File: src/rtl/i2c_arbiter_if.sv
// Bundle of requester-side and engine-side signals of the shared i2c byte-engine arbiter.
// Handshake: req_valid[i] is raised with req_rw/req_data stable and held until rsp_valid[i] pulses;
// rsp_valid is a single-cycle pulse with no back-pressure, and rsp_data/rsp_nack/rsp_err are valid with it.
interface i2c_arbiter_if #(
    parameter int NREQ = 4
);
    logic [NREQ-1:0]    req_valid;
    logic [NREQ-1:0]    req_rw;
    logic [NREQ*16-1:0] req_data;
    logic [NREQ-1:0]    rsp_valid;
    logic [7:0]         rsp_data;
    logic               rsp_nack;
    logic               rsp_err;
    logic               busy;
    logic               eng_startread;
    logic               eng_startwrite;
    logic               eng_rw;
    logic [15:0]        eng_data;
    logic               eng_done;
    logic               eng_ack;
    logic [7:0]         eng_data_out;

    // master = requesters plus the byte engine; slave = the arbiter itself
    modport master (
        output req_valid, req_rw, req_data, eng_done, eng_ack, eng_data_out,
        input  rsp_valid, rsp_data, rsp_nack, rsp_err, busy,
               eng_startread, eng_startwrite, eng_rw, eng_data
    );

    modport slave (
        input  req_valid, req_rw, req_data, eng_done, eng_ack, eng_data_out,
        output rsp_valid, rsp_data, rsp_nack, rsp_err, busy,
               eng_startread, eng_startwrite, eng_rw, eng_data
    );
endinterface

File: src/rtl/i2c_arbiter.sv
// Round-robin arbiter sharing one i2c byte engine among NREQ requesters.
// Optional eng_done watchdog is enabled by defining I2C_TIMEOUT_EN.
module i2c_arbiter #(
    parameter int NREQ        = 4,
    parameter int TIMEOUT_CYC = 65535
) (
    input  logic              clk,
    input  logic              reset,
    i2c_arbiter_if.slave      bus,
    output logic [1:0]        dbg_state
);
    localparam int IW = $clog2(NREQ);

    if (NREQ < 2 || NREQ > 8) begin : g_bad_nreq
        $error("i2c_arbiter: NREQ must be in 2..8");
    end
    if (TIMEOUT_CYC < 1 || TIMEOUT_CYC > 131071) begin : g_bad_timeout
        $error("i2c_arbiter: TIMEOUT_CYC must fit the 17-bit counter");
    end

    typedef enum logic [1:0] {
        S_IDLE  = 2'd0,
        S_ISSUE = 2'd1,
        S_WAIT  = 2'd2,
        S_RESP  = 2'd3
    } state_t;

    state_t          state, state_nx;
    logic [IW-1:0]   ptr, gnt, sel_idx;
    logic            sel_found;
    logic            done_q, done_rise, wait_first;
    logic            eng_rw_q;
    logic [15:0]     eng_data_q;
    logic [7:0]      rsp_data_q, rsp_data_nx;
    logic            rsp_nack_q, rsp_nack_nx;
    logic            busy_q;
    logic            load_rsp;
    logic [NREQ-1:0] rsp_valid_c;

    function automatic logic [IW-1:0] wrap_add(input logic [IW-1:0] a, input int b);
        int s;
        s = int'(a) + b;
        if (s >= NREQ) s = s - NREQ;
        return IW'(s);
    endfunction

    assign done_rise = bus.eng_done & ~done_q;

    // First pending requester at or after ptr, wrapping around
    always_comb begin
        sel_found = 1'b0;
        sel_idx   = '0;
        for (int off = 0; off < NREQ; off++) begin
            if (!sel_found && bus.req_valid[wrap_add(ptr, off)]) begin
                sel_found = 1'b1;
                sel_idx   = wrap_add(ptr, off);
            end
        end
    end

`ifdef I2C_TIMEOUT_EN
    logic [16:0] tmo_cnt;
    logic        tmo_hit;
    logic        rsp_err_q, rsp_err_nx;

    // True on the TIMEOUT_CYC-th WAIT cycle
    assign tmo_hit = (tmo_cnt >= 17'(TIMEOUT_CYC - 1));
`endif

    always_comb begin
        state_nx    = state;
        load_rsp    = 1'b0;
        rsp_data_nx = rsp_data_q;
        rsp_nack_nx = rsp_nack_q;
`ifdef I2C_TIMEOUT_EN
        rsp_err_nx  = rsp_err_q;
`endif
        unique case (state)
            S_IDLE:  if (sel_found) state_nx = S_ISSUE;
            S_ISSUE: state_nx = S_WAIT;
            S_WAIT: begin
                // The engine may still show a stale done level right after the strobe
                if (done_rise && !wait_first) begin
                    load_rsp    = 1'b1;
                    rsp_data_nx = bus.eng_data_out;
                    rsp_nack_nx = ~bus.eng_ack;
`ifdef I2C_TIMEOUT_EN
                    rsp_err_nx  = 1'b0;
`endif
                    state_nx    = S_RESP;
                end
`ifdef I2C_TIMEOUT_EN
                else if (tmo_hit) begin
                    load_rsp    = 1'b1;
                    rsp_data_nx = 8'h00;
                    rsp_nack_nx = 1'b1;
                    rsp_err_nx  = 1'b1;
                    state_nx    = S_RESP;
                end
`endif
            end
            S_RESP:  state_nx = S_IDLE;
            default: state_nx = S_IDLE;
        endcase
    end

    always_ff @(posedge clk) begin
        if (reset) begin
            state      <= S_IDLE;
            ptr        <= '0;
            gnt        <= '0;
            done_q     <= 1'b0;
            wait_first <= 1'b0;
            eng_rw_q   <= 1'b0;
            eng_data_q <= '0;
            rsp_data_q <= '0;
            rsp_nack_q <= 1'b0;
            busy_q     <= 1'b0;
        end else begin
            state      <= state_nx;
            done_q     <= bus.eng_done;
            wait_first <= (state == S_ISSUE);
            busy_q     <= (state_nx != S_IDLE);
            if (state == S_IDLE && sel_found) begin
                gnt        <= sel_idx;
                eng_rw_q   <= bus.req_rw[sel_idx];
                eng_data_q <= bus.req_data[{sel_idx, 4'b0000} +: 16];
            end
            if (load_rsp) begin
                rsp_data_q <= rsp_data_nx;
                rsp_nack_q <= rsp_nack_nx;
            end
            if (state == S_RESP) ptr <= wrap_add(gnt, 1);
        end
    end

`ifdef I2C_TIMEOUT_EN
    always_ff @(posedge clk) begin
        if (reset) begin
            tmo_cnt   <= '0;
            rsp_err_q <= 1'b0;
        end else begin
            if (state == S_ISSUE)     tmo_cnt <= '0;
            else if (state == S_WAIT) tmo_cnt <= tmo_cnt + 17'd1;
            if (load_rsp) rsp_err_q <= rsp_err_nx;
        end
    end
    assign bus.rsp_err = rsp_err_q;
`else
    assign bus.rsp_err = 1'b0;
`endif

    always_comb begin
        rsp_valid_c = '0;
        if (state == S_RESP) rsp_valid_c[gnt] = 1'b1;
    end

    assign bus.rsp_valid      = rsp_valid_c;
    assign bus.rsp_data       = rsp_data_q;
    assign bus.rsp_nack       = rsp_nack_q;
    assign bus.busy           = busy_q;
    assign bus.eng_startread  = (state == S_ISSUE) &  eng_rw_q;
    assign bus.eng_startwrite = (state == S_ISSUE) & ~eng_rw_q;
    assign bus.eng_rw         = eng_rw_q;
    assign bus.eng_data       = eng_data_q;
    assign dbg_state          = state;
endmodule

File: src/flat_wrapper.sv
// flat-port wrapper written by rule: the top's interface ports become plain ports
module i2c_arbiter_flat 
#(
    parameter int NREQ        = 4,
    parameter int TIMEOUT_CYC = 65535
)
  (clk, reset, dbg_state, bus_req_valid, bus_req_rw, bus_req_data, bus_eng_done, bus_eng_ack, bus_eng_data_out, bus_rsp_valid, bus_rsp_data, bus_rsp_nack, bus_rsp_err, bus_busy, bus_eng_startread, bus_eng_startwrite, bus_eng_rw, bus_eng_data);
  i2c_arbiter_if #(.NREQ(NREQ)) bus_i ();
  input  logic clk;
  input  logic reset;
  output logic [1:0] dbg_state;
  input wire logic [$bits(bus_i.req_valid)-1:0] bus_req_valid;
  input wire logic [$bits(bus_i.req_rw)-1:0] bus_req_rw;
  input wire logic [$bits(bus_i.req_data)-1:0] bus_req_data;
  input wire logic [$bits(bus_i.eng_done)-1:0] bus_eng_done;
  input wire logic [$bits(bus_i.eng_ack)-1:0] bus_eng_ack;
  input wire logic [$bits(bus_i.eng_data_out)-1:0] bus_eng_data_out;
  output wire logic [$bits(bus_i.rsp_valid)-1:0] bus_rsp_valid;
  output wire logic [$bits(bus_i.rsp_data)-1:0] bus_rsp_data;
  output wire logic [$bits(bus_i.rsp_nack)-1:0] bus_rsp_nack;
  output wire logic [$bits(bus_i.rsp_err)-1:0] bus_rsp_err;
  output wire logic [$bits(bus_i.busy)-1:0] bus_busy;
  output wire logic [$bits(bus_i.eng_startread)-1:0] bus_eng_startread;
  output wire logic [$bits(bus_i.eng_startwrite)-1:0] bus_eng_startwrite;
  output wire logic [$bits(bus_i.eng_rw)-1:0] bus_eng_rw;
  output wire logic [$bits(bus_i.eng_data)-1:0] bus_eng_data;
  assign bus_i.req_valid = bus_req_valid;
  assign bus_i.req_rw = bus_req_rw;
  assign bus_i.req_data = bus_req_data;
  assign bus_i.eng_done = bus_eng_done;
  assign bus_i.eng_ack = bus_eng_ack;
  assign bus_i.eng_data_out = bus_eng_data_out;
  assign bus_rsp_valid = bus_i.rsp_valid;
  assign bus_rsp_data = bus_i.rsp_data;
  assign bus_rsp_nack = bus_i.rsp_nack;
  assign bus_rsp_err = bus_i.rsp_err;
  assign bus_busy = bus_i.busy;
  assign bus_eng_startread = bus_i.eng_startread;
  assign bus_eng_startwrite = bus_i.eng_startwrite;
  assign bus_eng_rw = bus_i.eng_rw;
  assign bus_eng_data = bus_i.eng_data;
  i2c_arbiter #(.NREQ(NREQ), .TIMEOUT_CYC(TIMEOUT_CYC)) u_core (.clk(clk), .reset(reset), .bus(bus_i), .dbg_state(dbg_state));
endmodule
File: config.mk
export PLATFORM = asap7
export DESIGN_NAME = i2c_arbiter_flat
export DESIGN_NICKNAME = d
export VERILOG_FILES = /design/src/rtl/i2c_arbiter_if.sv /design/src/rtl/i2c_arbiter.sv /design/src/flat_wrapper.sv
export SDC_FILE = /design/constraint.sdc
export NUM_CORES = 1
export LEC_CHECK = 0
export BUFFER_PORTS_ARGS = -buffer_cell BUFx2_ASAP7_75t_R
export CORE_UTILIZATION = 49
export CORNER = BC
export DETAILED_ROUTE_END_ITERATION = 8
export PLACE_DENSITY = 0.83
export REMOVE_ABC_BUFFERS = 1
export SLEW_MARGIN = 10
export SYNTH_ARGS = -nofsm -noshare
export SYNTH_HDL_FRONTEND = slang
export SYNTH_SLANG_ARGS = --single-unit
File: constraint.sdc
# times in ps, capacitances in fF
create_clock -name clk -period 230 [get_ports clk]
set_clock_uncertainty 20 [all_clocks]
set_input_delay 46 -clock clk [delete_from_list [all_inputs] [get_ports clk]]
set_output_delay 46 -clock clk [all_outputs]
set_load 2 [all_outputs]
=== Yosys cells after proc, flatten, opt, wreduce, memory -nomap -nowiden ===
Index checks and enable logic that the tools add are counted.

* Register bits: 35
* Output and inout port bits: 36
* Word-level logic and storage cells: 85

* Add/subtract/negate cells: 9
* Order comparisons: 12
* Equality and inequality tests: 3
* Shifts and indexed selects: 1
* Multiplexer cells: 31
* Bitwise operators: 6
* Reduce and logical (&&, ||, !) cells: 13

{| class="wikitable"
|+ Operators by type and width
! cell !! count
|-
| 64-bit by 7-bit indexed part select with 16-bit output || 1
|-
| 2-bit two-way mux || 11
|-
| 2-bit by 3-bit less-than comparator with 1-bit output, second input constant || 6
|-
| 3-bit greater-or-equal comparator, second input constant || 4
|-
| 1-bit two-way mux || 12
|-
| 1-bit binary-select mux with 2-bit select || 5
|-
| 2-bit by 1-bit subtractor with 2-bit output, second input constant || 5
|-
| 2-bit one-hot mux with 4 select lines || 1
|-
| 2-bit by 1-bit adder with 3-bit output, second input constant || 2
|-
| 2-bit by 2-bit adder with 3-bit output, second input constant || 2
|-
| 1-bit logical AND || 6
|-
| 2-bit equality test, second input constant || 2
|-
| 1-bit zero test || 4
|-
| 4-bit two-way mux || 1
|-
| 1-bit bitwise AND || 3
|-
| 2-bit by 3-bit greater-or-equal comparator with 1-bit output, second input constant || 1
|-
| 1-bit NOT || 3
|-
| 3-bit AND reduction || 1
|-
| 1-bit demux with 2-bit select || 1
|-
| 2-bit by 1-bit equality test with 1-bit output, second input constant || 1
|-
| 2-bit by 1-bit greater-or-equal comparator with 1-bit output, second input constant || 1
|-
| 2-bit zero test || 1
|-
| 2-bit nonzero test || 1
|}

=== Depth between registers and ports, before layout ===
Gate-level depths: netlist of run 1.

* Depth in word-level cells: 17
* Mapped depth: 7
* Gate-level depth less buffers: 5

=== Least setup slack after synthesis of run 1 ===
OpenSTA, ideal clock, no wires.

* Kind: reg-to-reg
* From: register u_core.ptr[1]
* To: register u_core.eng_data_q[0] (netlist: u_core.bus.eng_data[0])
* Library setup time: 9.1 ps
* Arrival time: 192.6 ps
* Path slack: 8.3 ps
* Cell stages (with the launch flop): 7
* Path buffers: 1
* Clock period less this slack: 221.7 ps
* Cells stage by stage: DFFHQNx1 > INVx1 > AOI221x1 > BUFx2 > OA211x2 > OA211x2 > AO221x2

* Cells in the longest elaborated chain, start to end: 15
* Elaborated cells between the ends (all ways): 39
* Classes of those cells: 7 x add/sub; 4 x order compare; 1 x shift; 20 x mux; 7 x reduce/logical

{| class="wikitable"
|+ RTL lines
! item !! RTL line !! RTL
|-
| from (decl) || i2c_arbiter.sv:29 || <nowiki>logic [IW-1:0] ptr, gnt, sel_idx;</nowiki>
|-
| from (signal assigned) || i2c_arbiter.sv:133 || <nowiki>if (state == S_RESP) ptr <= wrap_add(gnt, 1);</nowiki>
|-
| branches (longest 15 deep; another with 2-bit by 1-bit adder with 3-bit output) || - ||
|-
| to (signal assigned) || i2c_arbiter.sv:127 || <nowiki>eng_data_q <= bus.req_data[{sel_idx, 4'b0000} +: 16];</nowiki>
|-
| to (decl) || i2c_arbiter.sv:33 || <nowiki>logic [15:0] eng_data_q;</nowiki>
|}

Parallel ways; which one is timed is not known. The select of a mux whose other input is x is not followed.
A chain may end at the register's enable or synchronous reset.

=== Worst setup path after layout of run 1 ===
* From: register u_core.state[0] (netlist: u_core.dbg_state[0])
* To: output port bus_rsp_valid[1]

* Cells in the longest elaborated chain, start to end: 2

{| class="wikitable"
|+ RTL lines
! item !! RTL line !! RTL
|-
| from (decl) || i2c_arbiter.sv:28 || <nowiki>state_t state, state_nx;</nowiki>
|-
| from (signal assigned) || i2c_arbiter.sv:120 || <nowiki>state <= state_nx;</nowiki>
|-
| 2-bit equality test || i2c_arbiter.sv:155 || <nowiki>if (state == S_RESP) rsp_valid_c[gnt] = 1'b1;</nowiki>
|-
| 4-bit two-way mux || i2c_arbiter.sv:155 ||
|-
| to (decl) || flat_wrapper.sv:18 || <nowiki>output wire logic [$bits(bus_i.rsp_valid)-1:0] bus_rsp_valid;</nowiki>
|}

Every way passes these cells.

==> results of run 1 <==
-- per-layer routing --
layer	wire (um)	share of wire (%)	GRT usage [%]	vias to the layer above
M1	-	-	-	1242
M2	287	33	20.8	1577
M3	384	44	18.6	244
M4	129	15	5.77	61
M5	69	7.9	5.71	0
M6	0	0	0	0
M7	0	0	0	-
-- cell type report --
cell class / instances / area, um^2 / area share [%]
clock buffers: 7 / 0.714 / 1.61
repair buffers: 142 / 11.0 / 24.7
flip-flops and latches: 35 / 10.2 / 23.0
tie cells: 1 / 0.0437 / 0.0985
multi-input cells: 165 / 19.1 / 43.1
inverters: 36 / 1.57 / 3.54
well taps: 60 / 1.75 / 3.94
-- worst max-delay path by stage --
| stage | from | slack [ps] | to |
|---|---|---|---|
| global placement | bus_req_valid[3] | -7 | u_core.bus.eng_data[3] |
| floorplan | u_core.ptr[0] | -47 | u_core.bus.eng_data[0] |
| CTS | u_core.dbg_state[0] | 10 | bus_rsp_valid[1] |
| finish | u_core.dbg_state[0] | 9 | bus_rsp_valid[1] |
| detailed placement | bus_req_valid[3] | -9 | u_core.bus.eng_data[15] |
| global route | u_core.dbg_state[0] | 4 | bus_rsp_valid[1] |
-- per-stage QoR --
step           hold WS [ps]  total power [uW]
2_1_floorplan          21.3               576
3_3_place_gp           28.0               692
3_5_place_dp           28.4               697
4_1_cts                5.37               846
5_1_grt                3.69               869
6_report               5.65               846
-- registers in the layout, indices dropped and copies added, names as in the netlist --
signal               cells
u_core.ptr               2
u_core.dbg_state         2
u_core.gnt               2
u_core.bus.eng_rw        1
u_core.bus.eng_data     16
u_core.bus.rsp_nack      1
u_core.done_q            1
u_core.bus.rsp_data      8
u_core.bus.busy          1
u_core.wait_first        1
-- power breakdown --
group	switching, uW	internal, uW	total [uW]
clock	75.8	69.0	145
combinational	175	205	380
sequential	22.1	299	321
-- worst register-to-register path, stage delays in order, from the launching register on --
cell	delay, ps
DFFHQNx1_ASAP7_75t_R	54
INVx1_ASAP7_75t_R	21
AO21x1_ASAP7_75t_R	24
AO221x2_ASAP7_75t_R	39
OA211x2_ASAP7_75t_R	35
AO221x2_ASAP7_75t_R	26
-- cell families (layout without fill, tap and decap cells) --
| group | count (synthesis) | in the layout | synth area share [%] |
|---|---|---|---|
| compound gates | 135 | 135 | 48.6 |
| buf+inv | 61 | 185 | 10.7 |
| flops | 35 | 35 | 31.0 |
| simple gates | 28 | 28 | 8.55 |
| xor+xnor | 2 | 2 | 0.975 |
| other cells | 1 | 1 | 0.133 |
-- what timing repair did --
action	in CTS	in global routing
hold endpoints to repair	3	0
gates resized for setup	3	0
endpoints found under the setup margin	6	0
setup buffers	5	0
hold buffers	2	0
-- placed cells by master, fill, tap and decap left out, types with 2 or more instances in the layout --
cell type and instances:
AOI211x1_ASAP7_75t_R 2, BUFx3_ASAP7_75t_R 17, BUFx2_ASAP7_75t_R 125, AO221x2_ASAP7_75t_R 10
AND3x1_ASAP7_75t_R 5, DFFHQNx1_ASAP7_75t_R 33, DFFHQNx2_ASAP7_75t_R 2, NOR2x1_ASAP7_75t_R 4
OR2x2_ASAP7_75t_R 2, BUFx6f_ASAP7_75t_R 5, OA211x2_ASAP7_75t_R 79, NAND2x1_ASAP7_75t_R 4
AOI221x1_ASAP7_75t_R 3, AO221x1_ASAP7_75t_R 9, INVx1_ASAP7_75t_R 36, AND2x2_ASAP7_75t_R 6
AO21x1_ASAP7_75t_R 28
==> impl_results.md, run 1 <==
* Status: completed
* Synth-to-layout area growth at 35.0%
* Post-synth top cells: OA211x2_ASAP7_75t_R, INVx1_ASAP7_75t_R, DFFHQNx1_ASAP7_75t_R
* Number of hold violations in the final report at 0
* Maximum number of pins on one net before global-route repair at 35
* Cell with the most instances after synthesis: OA211x2_ASAP7_75t_R
* Clock buffer depth at 2
* Crit-path slowest cell: DFFHQNx2_ASAP7_75t_R
* Post-synthesis cell type with the largest combined area: DFFHQNx1_ASAP7_75t_R
* Main synth FF type: DFFHQNx1_ASAP7_75t_R
* Sequential area share after synthesis at 31.0%
* Number of detailed-route iterations in the first pass at 4
* Critical path data arrival time at 155 ps
* Number of sinks on the clock net at 35
* HP Start: bus_eng_data_out[5]
* CP delay by family, top: simple AND/OR/NAND/NOR gates
* Placed cell count at 432
* CTS Buf Count at 5
* Post-route setup TNS at 0 ps
* Final global-route overflow total at 0
* Vertical die dimension at 10.2 um
* Final number of max-transition violations at 0
* Hold Path Depth at 2
* Yosys reg bits at 35
* Count of distinct cell types in the synthesized netlist at 30
* Ports at 120
* ANT nets after route at 0
* Peak Freq at 4530 MHz
* Flop-to-flop setup slack at 9 ps
* Number of filler instances in the final layout at 369
* Maximum ir drop on the vdd rail at 3910 uV
* Worst setup slack before clock tree synthesis at -9.10 ps
* Total Routed Length at 870 um
* Global-route wire length before repair at 1340 um
* Ratio of total power to cell area at 19000 nW/um^2
* Non-filler instance count after layout at 446
* H-tree depth at 2
* Actual transition at the worst max-transition pin at 53.8 ps
* Kind of launch point of the worst setup path: register
* Leakage component of the power at 0.0275 uW
* Post-route cell area at 44.4 um^2
* Endpoint of the worst hold-timing path: u_core.bus.rsp_data[5]
* Count of buffers from port buffering at 118
* Cells traversed along the worst timing path: OR2x2 > NOR2x1 > AND2x2 > BUFx2
* Top post-synthesis cells by area: DFFHQNx1_ASAP7_75t_R, OA211x2_ASAP7_75t_R, AO21x1_ASAP7_75t_R
* TritonCTS clock tree: built
* Cells after Synth at 262
* DR WL/cell at 1.95 um
* Critical Path Stages at 4
* Die X-Extent at 10.2 um
* Total routing resource utilization after global routing at 10.3%
* Vias after detailed routing at 3124
* Total cell area at the placement stage at 43.1 um^2
* R2r endpoint: u_core.bus.eng_data[15]
* # nets final at 470
* Reg-to-reg startpoint: u_core.ptr[1]
* CP Data Required Time at 164 ps
* Average via count per standard cell at 7.00
* Critical path's largest stage delay at 50 ps
* Via count of the first global-routing pass at 2934
* Clock latency on the worst-skew pair at 38 ps
* Min cycle time layout at 221 ps
* Summed instance area of the synthesized netlist at 32.9 um^2
* Final Setup Violations at 0
* Proportion of layout cells with a drive suffix above 1 at 66.3%
* Num rows at 30
* Worst slew margin relative to its limit at 83.2%
* Fraction of synthesized cell area taken by the top area cell type at 31.0%
* Class of the most critical setup path: reg -> out
* Portion of the clock cycle consumed by the worst path in the final layout at 96.0%
* Die outline area at 104 um^2
* Clock transition at the registers of the reported paths at 24 ps
* Total half-perimeter wirelength after legalization and detailed placement at 682 um
* Effective utilization at floorplan at 49.8%
* Fraction of the core area covered by cells at the end of the flow at 67.3%
* Buffering stage count on the worst path with inverters included at 1
* GP Congestion at 0.557
* Worst setup margin at 9.25 ps
* Mean Syn Cell Area at 0.126 um^2
* Clk root buf: BUFx2_ASAP7_75t_R
* Core region area at 66.0 um^2
* Critical Path End Type: output pin
* Post-synth ARST share at 0%
* Worst min-delay path category: in -> reg
* Logic depth of the worst register-to-register path at 5
* Yosys Warn Count at 1
* DRC at 0
* CP max FO at 4
* Starting DRC count in detailed routing at 109
* Max Cap Viol at 0
* RSZ-0062 raised after global routing: no
* Antenna Diode Count at 0
Note: power is estimated with default switching activity, not from simulation.
==> run 2: changes to the inputs <==
--- a/config.mk
+++ b/config.mk
@@ -6,10 +6,11 @@
 export NUM_CORES = 1
 export LEC_CHECK = 0
 export BUFFER_PORTS_ARGS = -buffer_cell BUFx2_ASAP7_75t_R
-export CORE_UTILIZATION = 49
+export CORE_UTILIZATION = 50
 export CORNER = BC
+export CTS_BUF_LIST = BUFx4_ASAP7_75t_R BUFx8_ASAP7_75t_R
 export DETAILED_ROUTE_END_ITERATION = 8
-export PLACE_DENSITY = 0.83
+export PLACE_DENSITY = 0.84
 export REMOVE_ABC_BUFFERS = 1
 export SLEW_MARGIN = 10
 export SYNTH_ARGS = -nofsm -noshare
==> run 2 against run 1 <==
Fmax fell by 2.8%. Combinational power rose by 3%. Core utilization rose by 4.0 points. Critical path depth did not move. Flip-flop and latch count did not move. Worst hold slack got worse by 2.2 ps. Die area fell by 1.6%. Critical path type unchanged. Register-to-register slack got worse by 2 ps. Clock-buffer cell count fell by 1. Power rose by 2.0%.
==> impl_results.md, run 2 (synthesis results as in run 1) <==
* Number of sinks on the clock net at 35 (unchanged)
* Clk root buf: BUFx4_ASAP7_75t_R
* Total cell area at the placement stage at 43.3 um^2 (+0.47%)
* Min cycle time layout at 227 ps (+6.35 ps)
* Critical path data arrival time at 161 ps (+6 ps)
* Total routing resource utilization after global routing at 10.8% (+0.49 points)
* Final number of max-transition violations at 0 (unchanged)
* Actual transition at the worst max-transition pin at 58.5 ps (+4.72 ps)
* Ports at 120 (unchanged)
* CP Data Required Time at 164 ps (about the same)
* Vertical die dimension at 10.1 um (-0.80%)
* Commonest non-fill, non-tap cell in the layout: BUFx2_ASAP7_75t_R
* Worst hold margin at 3.42 ps (-2.23 ps)
* # nets final at 473 (+0.64%)
* Maximum ir drop on the vdd rail at 5460 uV (+40%)
* Status: completed
* Leakage component of the power at 0.0281 uW (+1.8%)
* Number of detailed-route iterations in the first pass at 4 (unchanged)
* CP max FO at 5 (+1)
* Effective utilization at floorplan at 52.2% (+2.4 points)
* RSZ-0062 raised after global routing: yes
* Die outline area at 102 um^2 (-1.6%)
* Portion of the clock cycle consumed by the worst path in the final layout at 98.7% (+2.8 points)
* Critical Path End Type: output pin
* Clock transition at the registers of the reported paths at 17 ps (-7 ps)
* Flip-flop count of the largest register, all copies and words added at 16 (unchanged)
* Average via count per standard cell at 7.44 (+6.3%)
* Final global-route overflow total at 0 (unchanged)
* Most used cells in the layout excluding fill and tap cells: BUFx2_ASAP7_75t_R, OA211x2_ASAP7_75t_R, INVx1_ASAP7_75t_R, DFFHQNx1_ASAP7_75t_R, AO21x1_ASAP7_75t_R
* GP Congestion at 0.528 (-5.3%)
* Worst slew margin relative to its limit at 81.7% (-1.5 points)
* Proportion of layout cells with a drive suffix above 1 at 66.9% (+0.60 points)
* Placed cell count at 431 (-0.23%)
* Fraction of the core area covered by cells at the end of the flow at 71.3% (+4.0 points)
* Die X-Extent at 10.1 um (-0.80%)
* Starting DRC count in detailed routing at 114 (+4.6%)
* Core region area at 63.0 um^2 (-4.6%)
* Kind of launch point of the worst setup path: register
* DR WL/cell at 2.03 um (+4.2%)
* Peak Freq at 4400 MHz (-2.8%)
* TritonCTS clock tree: built
* Clock buffer depth at 2 (unchanged)
* ANT nets after route at 0 (unchanged)
* Worst min-delay path category: in -> reg
* Total Routed Length at 911 um (+4.7%)
* Synth-to-layout area growth at 36.5%
* Post-route cell area at 44.9 um^2 (+1.1%)
* Maximum number of pins on one net before global-route repair at 35 (unchanged)
* Max Cap Viol at 0 (unchanged)
* Count of buffers from port buffering at 118 (unchanged)
* Global-route wire length before repair at 1400 um (+4.7%)
* H-tree depth at 2 (unchanged)
* Class of the most critical setup path: reg -> out
* Clock latency on the worst-skew pair at 41 ps (+3 ps)
* Non-filler instance count after layout at 448 (+0.45%)
* DRC at 0 (unchanged)
* Number of hold violations in the final report at 0 (unchanged)
* CTS Buf Count at 5 (unchanged)
* Vias after detailed routing at 3335 (+6.8%)
* Total half-perimeter wirelength after legalization and detailed placement at 692 um (+1.5%)
* Via count of the first global-routing pass at 3100 (+5.7%)
* Ratio of total power to cell area at 19200 nW/um^2 (+0.93%)
* Final Setup Violations at 0 (unchanged)
* Num rows at 29 (-3.3%)
* Antenna Diode Count at 0 (unchanged)
* Post-route setup TNS at 0 ps (unchanged)
[run 2: changes by cell type in the layout (fill, tap and decap cells not counted), sizes merged]
cell | previous run | this run
BUF | 149 | 151
INV | 36 | 38
[run 2: per-stage QoR]
step	total power, uW	worst slack (ps)
after detailed placement	708	-3.85
final	863	2.90
after global routing	886	-1.20
after global placement	703	-3.67
after floorplan	576	-46.9
after CTS	861	1.28
[run 2: final cells by class]
| type | instances | area (um^2) |
|---|---|---|
| Multi-Input combinational cell | 165 | 19.2 |
| Fill cell | 346 | 18.1 |
| Timing Repair Buffer | 145 | 11.4 |
| Sequential cell | 35 | 10.2 |
| Tap cell | 58 | 1.69 |
| Inverter | 36 | 1.57 |
| Clock buffer | 6 | 0.612 |
| Clock inverter | 2 | 0.146 |
| Tie cell | 1 | 0.0437 |
[run 2: repair_timing]
action / CTS / global route
pin swaps: 0 / 1
hold buffers: 2 / 0
setup buffers: 5 / 2
resized for setup: 2 / 2
setup endpoints to repair: 5 / 19
hold endpoints to repair: 4 / 0
gates cloned: 0 / 0
[run 2: power breakdown]
group,total (uW),internal (uW),switching (uW)
logic,391,214,176
registers,325,300,24.3
clock network,148,66.4,81.4
total,863,581,282
[run 2: final timing paths]
kind                           start                      end  slack [ps]  cells past startpoint
min              bus_eng_data_out[7]   u_core.bus.rsp_data[7]           3                      2
max              u_core.dbg_state[0]        bus_eng_startread           3                      4
min reg2reg  u_core.bus.eng_data[12]  u_core.bus.eng_data[12]          29                      2
max reg2reg            u_core.ptr[1]   u_core.bus.eng_data[4]           7                      6
[run 2: routing by layer]
layer | up-vias | wire length [um] | GRT usage [%]
M4 | 82 | 117 | 3.20
M6 | 0 | 0 | 0
M3 | 275 | 435 | 21.6
M1 | 1249 | - | -
M2 | 1729 | 286 | 22.5
M7 | - | 0 | 0
M5 | 0 | 71 | 5.24
[run 2: worst max-delay path: stages (launching register included)]
cell	delay, ps
DFFHQNx2_ASAP7_75t_R	53
BUFx3_ASAP7_75t_R	19
INVx1_ASAP7_75t_R	12
AND3x1_ASAP7_75t_R	19
BUFx2_ASAP7_75t_R	16
==> run 3: changes to the inputs <==
--- a/config.mk
+++ b/config.mk
@@ -6,11 +6,12 @@
 export NUM_CORES = 1
 export LEC_CHECK = 0
 export BUFFER_PORTS_ARGS = -buffer_cell BUFx2_ASAP7_75t_R
-export CORE_UTILIZATION = 50
+export CAP_MARGIN = 10
+export CORE_UTILIZATION = 54
 export CORNER = BC
 export CTS_BUF_LIST = BUFx4_ASAP7_75t_R BUFx8_ASAP7_75t_R
 export DETAILED_ROUTE_END_ITERATION = 8
-export PLACE_DENSITY = 0.84
+export PLACE_DENSITY = 0.9
 export REMOVE_ABC_BUFFERS = 1
 export SLEW_MARGIN = 10
 export SYNTH_ARGS = -nofsm -noshare
==> constraint.sdc (replaced) <==
# times in ps, capacitances in fF
create_clock -name clk -period 280 [get_ports clk]
set_clock_uncertainty 20 [all_clocks]
set_input_delay 56 -clock clk [delete_from_list [all_inputs] [get_ports clk]]
set_output_delay 56 -clock clk [all_outputs]
set_load 2 [all_outputs]
==> run 3 against run 2 <==
Non-clock buffer count decreased by 23. Register-to-register slack improved by 39 ps. Flip-flop and latch count unchanged. Setup slack improved by 19 ps. Via count decreased by 4.8%. Global-route usage about the same. Critical endpoint is now bus_rsp_valid[1]. Largest power group unchanged.
==> impl_results.md, run 3 (synthesis results as in run 1) <==
* Status: completed
* Cells traversed along the worst timing path: OR2x2 > NOR2x1 > AND2x2 > BUFx2
* Proportion of layout cells with a drive suffix above 1 at 63.7% (-3.3 points)
* Critical path's largest stage delay at 66 ps (+13 ps)
* Ratio of total power to cell area at 16000 nW/um^2 (-17%)
* Average via count per standard cell at 7.53 (+1.1%)
* Gates resized, CTS repair at 0 (-2)
* Critical Path End Type: output pin
* Total Routed Length at 869 um (-4.6%)
* Peak Freq at 3880 MHz
* Maximum number of pins on one net before global-route repair at 36 (+2.9%)
* Final Setup Violations at 0 (unchanged)
* Core region area at 58.8 um^2 (-6.7%)
* # nets final at 450 (-4.9%)
* Post-route setup TNS at 0 ps (unchanged)
* Total half-perimeter wirelength after legalization and detailed placement at 672 um (-2.9%)
* Vias after detailed routing at 3176 (-4.8%)
* Sum of routed wire segments on M2 at 288 um (+0.70%)
* Clock buffer depth at 2 (unchanged)
* ANT nets after route at 0 (unchanged)
* Crit-path slowest cell: DFFHQNx1_ASAP7_75t_R
* GP Congestion at 0.539 (+2.2%)
* DR WL/cell at 2.06 um (+1.3%)
* Worst min-delay path category: in -> reg
* Synth-to-layout area growth at 28.5%
* Kind of launch point of the worst setup path: register
* Area used by multi-input combinational logic at 19.1 um^2 (-0.38%)
* Starting DRC count in detailed routing at 106 (-7.0%)
* Logic depth of the worst register-to-register path at 6 (unchanged)
* Die outline area at 96.2 um^2 (-6.0%)
* Die X-Extent at 9.81 um (-3.0%)
* Final number of max-transition violations at 0 (unchanged)
* Actual transition at the worst max-transition pin at 73.2 ps (+14.7 ps)
* Power, Total at 675 uW (-22%)
* CP max FO at 9 (+4)
* Number of filler instances in the final layout at 319 (-7.8%)
* Number of sinks on the clock net at 35 (unchanged)
* TritonCTS clock tree: built
* Worst hold margin at 7.95 ps (+4.52 ps)
* Class of the most critical setup path: reg -> out
* Min cycle time layout at 258 ps
* Vertical die dimension at 9.81 um (-3.0%)
* Count of buffers from port buffering at 118 (unchanged)
* Clock transition at the registers of the reported paths at 16 ps (about the same)
* Fraction of the core area covered by cells at the end of the flow at 71.9% (+0.64 points)
* DRC at 0 (unchanged)
* Via count of the first global-routing pass at 2894 (-6.6%)
* Portion of the clock cycle consumed by the worst path in the final layout at 92.1%
* Number of hold violations in the final report at 0 (unchanged)
* Effective utilization at floorplan at 56.0% (+3.7 points)
* M4 routed WL at 133 um (+14%)
* Flip-flop count of the largest register, all copies and words added at 16 (unchanged)
* Clk root buf: BUFx4_ASAP7_75t_R
* Clock latency on the worst-skew pair at 41 ps (about the same)
* Global-route wire length before repair at 1350 um (-3.8%)
* Most used cells in the layout excluding fill and tap cells: BUFx2_ASAP7_75t_R, OA211x2_ASAP7_75t_R, INVx1_ASAP7_75t_R, DFFHQNx1_ASAP7_75t_R, AO21x1_ASAP7_75t_R
* Commonest non-fill, non-tap cell in the layout: BUFx2_ASAP7_75t_R
* Antenna Diode Count at 0 (unchanged)
* Worst slew margin relative to its limit at 77.1% (-4.6 points)
* Hold buffers post-CTS at 0 (-2)
* Postcts setup bufs at 0 (-5)
* RSZ-0062 raised after global routing: no
* CP Data Required Time at 204 ps (+40 ps)
* Number of detailed-route iterations in the first pass at 4 (unchanged)
* Leakage component of the power at 0.0254 uW (-9.4%)
* Total routing resource utilization after global routing at 10.8% (-0.012 points)
* Critical path data arrival time at 182 ps (+21 ps)
* H-tree depth at 2 (unchanged)
* CTS Buf Count at 5 (unchanged)
* Max Cap Viol at 0 (unchanged)
* Sequential Area at 10.2 um^2 (-0.29%)
* Ports at 120 (unchanged)
* Routed length on M3 at 393 um (-9.7%)
* Hold Path Depth at 2 (unchanged)
* Maximum ir drop on the vdd rail at 3760 uV (-31%)
* Final global-route overflow total at 0 (unchanged)
* Num rows at 28 (-3.4%)
-- run 3: cell types whose count changed in the layout (fill, tap and decap cells not counted), moves of 2 or more --
cell / change
DFFHQNx1_ASAP7_75t_R: +2
DFFHQNx2_ASAP7_75t_R: -2
BUFx2_ASAP7_75t_R: -2
BUFx3_ASAP7_75t_R: -13
BUFx6f_ASAP7_75t_R: -8
-- run 3: final cells by class --
cell class	instances	share of cell area (%)
Multi-Input combinational cell	165	45.2
Clock buffer	6	1.62
Tap cell	56	3.86
Timing Repair Buffer	122	21.2
Sequential cell	35	24.1
Inverter	36	3.72
Clock inverter	1	0.138
Tie cell	1	0.103
-- run 3: per-stage QoR --
stage	setup slack (ps)	instance area (um^2)	std cells
finish	22.0	42.3	422
global route	17.4	42.3	422
CTS	22.4	42.3	422
detailed placement	20.4	41.5	415
global placement	23.6	41.5	415
floorplan	3.02	31.0	237
-- run 3: path summary, 6_finish.rpt --
kind,startpoint,to,slack [ps]
worst min register to register,u_core.bus.eng_data[13],u_core.bus.eng_data[13],29
worst max register to register,u_core.ptr[1],u_core.bus.eng_data[15],47
worst min-delay path,reset,u_core.ptr[0],8
worst max-delay path,u_core.dbg_state[1],bus_rsp_valid[1],22
-- run 3: layer usage --
| metal | share of wire, % | GRT usage, % | vias to the layer above |
|---|---|---|---|
| M1 | - | - | 1202 |
| M7 | 0 | 0 | - |
| M3 | 45 | 20.2 | 301 |
| M2 | 33 | 22.0 | 1612 |
| M5 | 6.2 | 4.67 | 0 |
| M6 | 0 | 0 | 0 |
| M4 | 15 | 5.91 | 61 |
-- run 3: worst max-delay path: cells and delay by family (launching register included) --
| kind | cells | cell delay, ps |
|---|---|---|
| DFF | 1 | 66 |
| buffers and inverters | 1 | 15 |
| and+or+nand+nor | 3 | 58 |
-- run 3: where the power goes --
group / switching (uW) / internal (uW)
Sequential: 23.8 / 246
Clock: 61.2 / 59.9
Combinational: 134 / 150
Total: 219 / 456
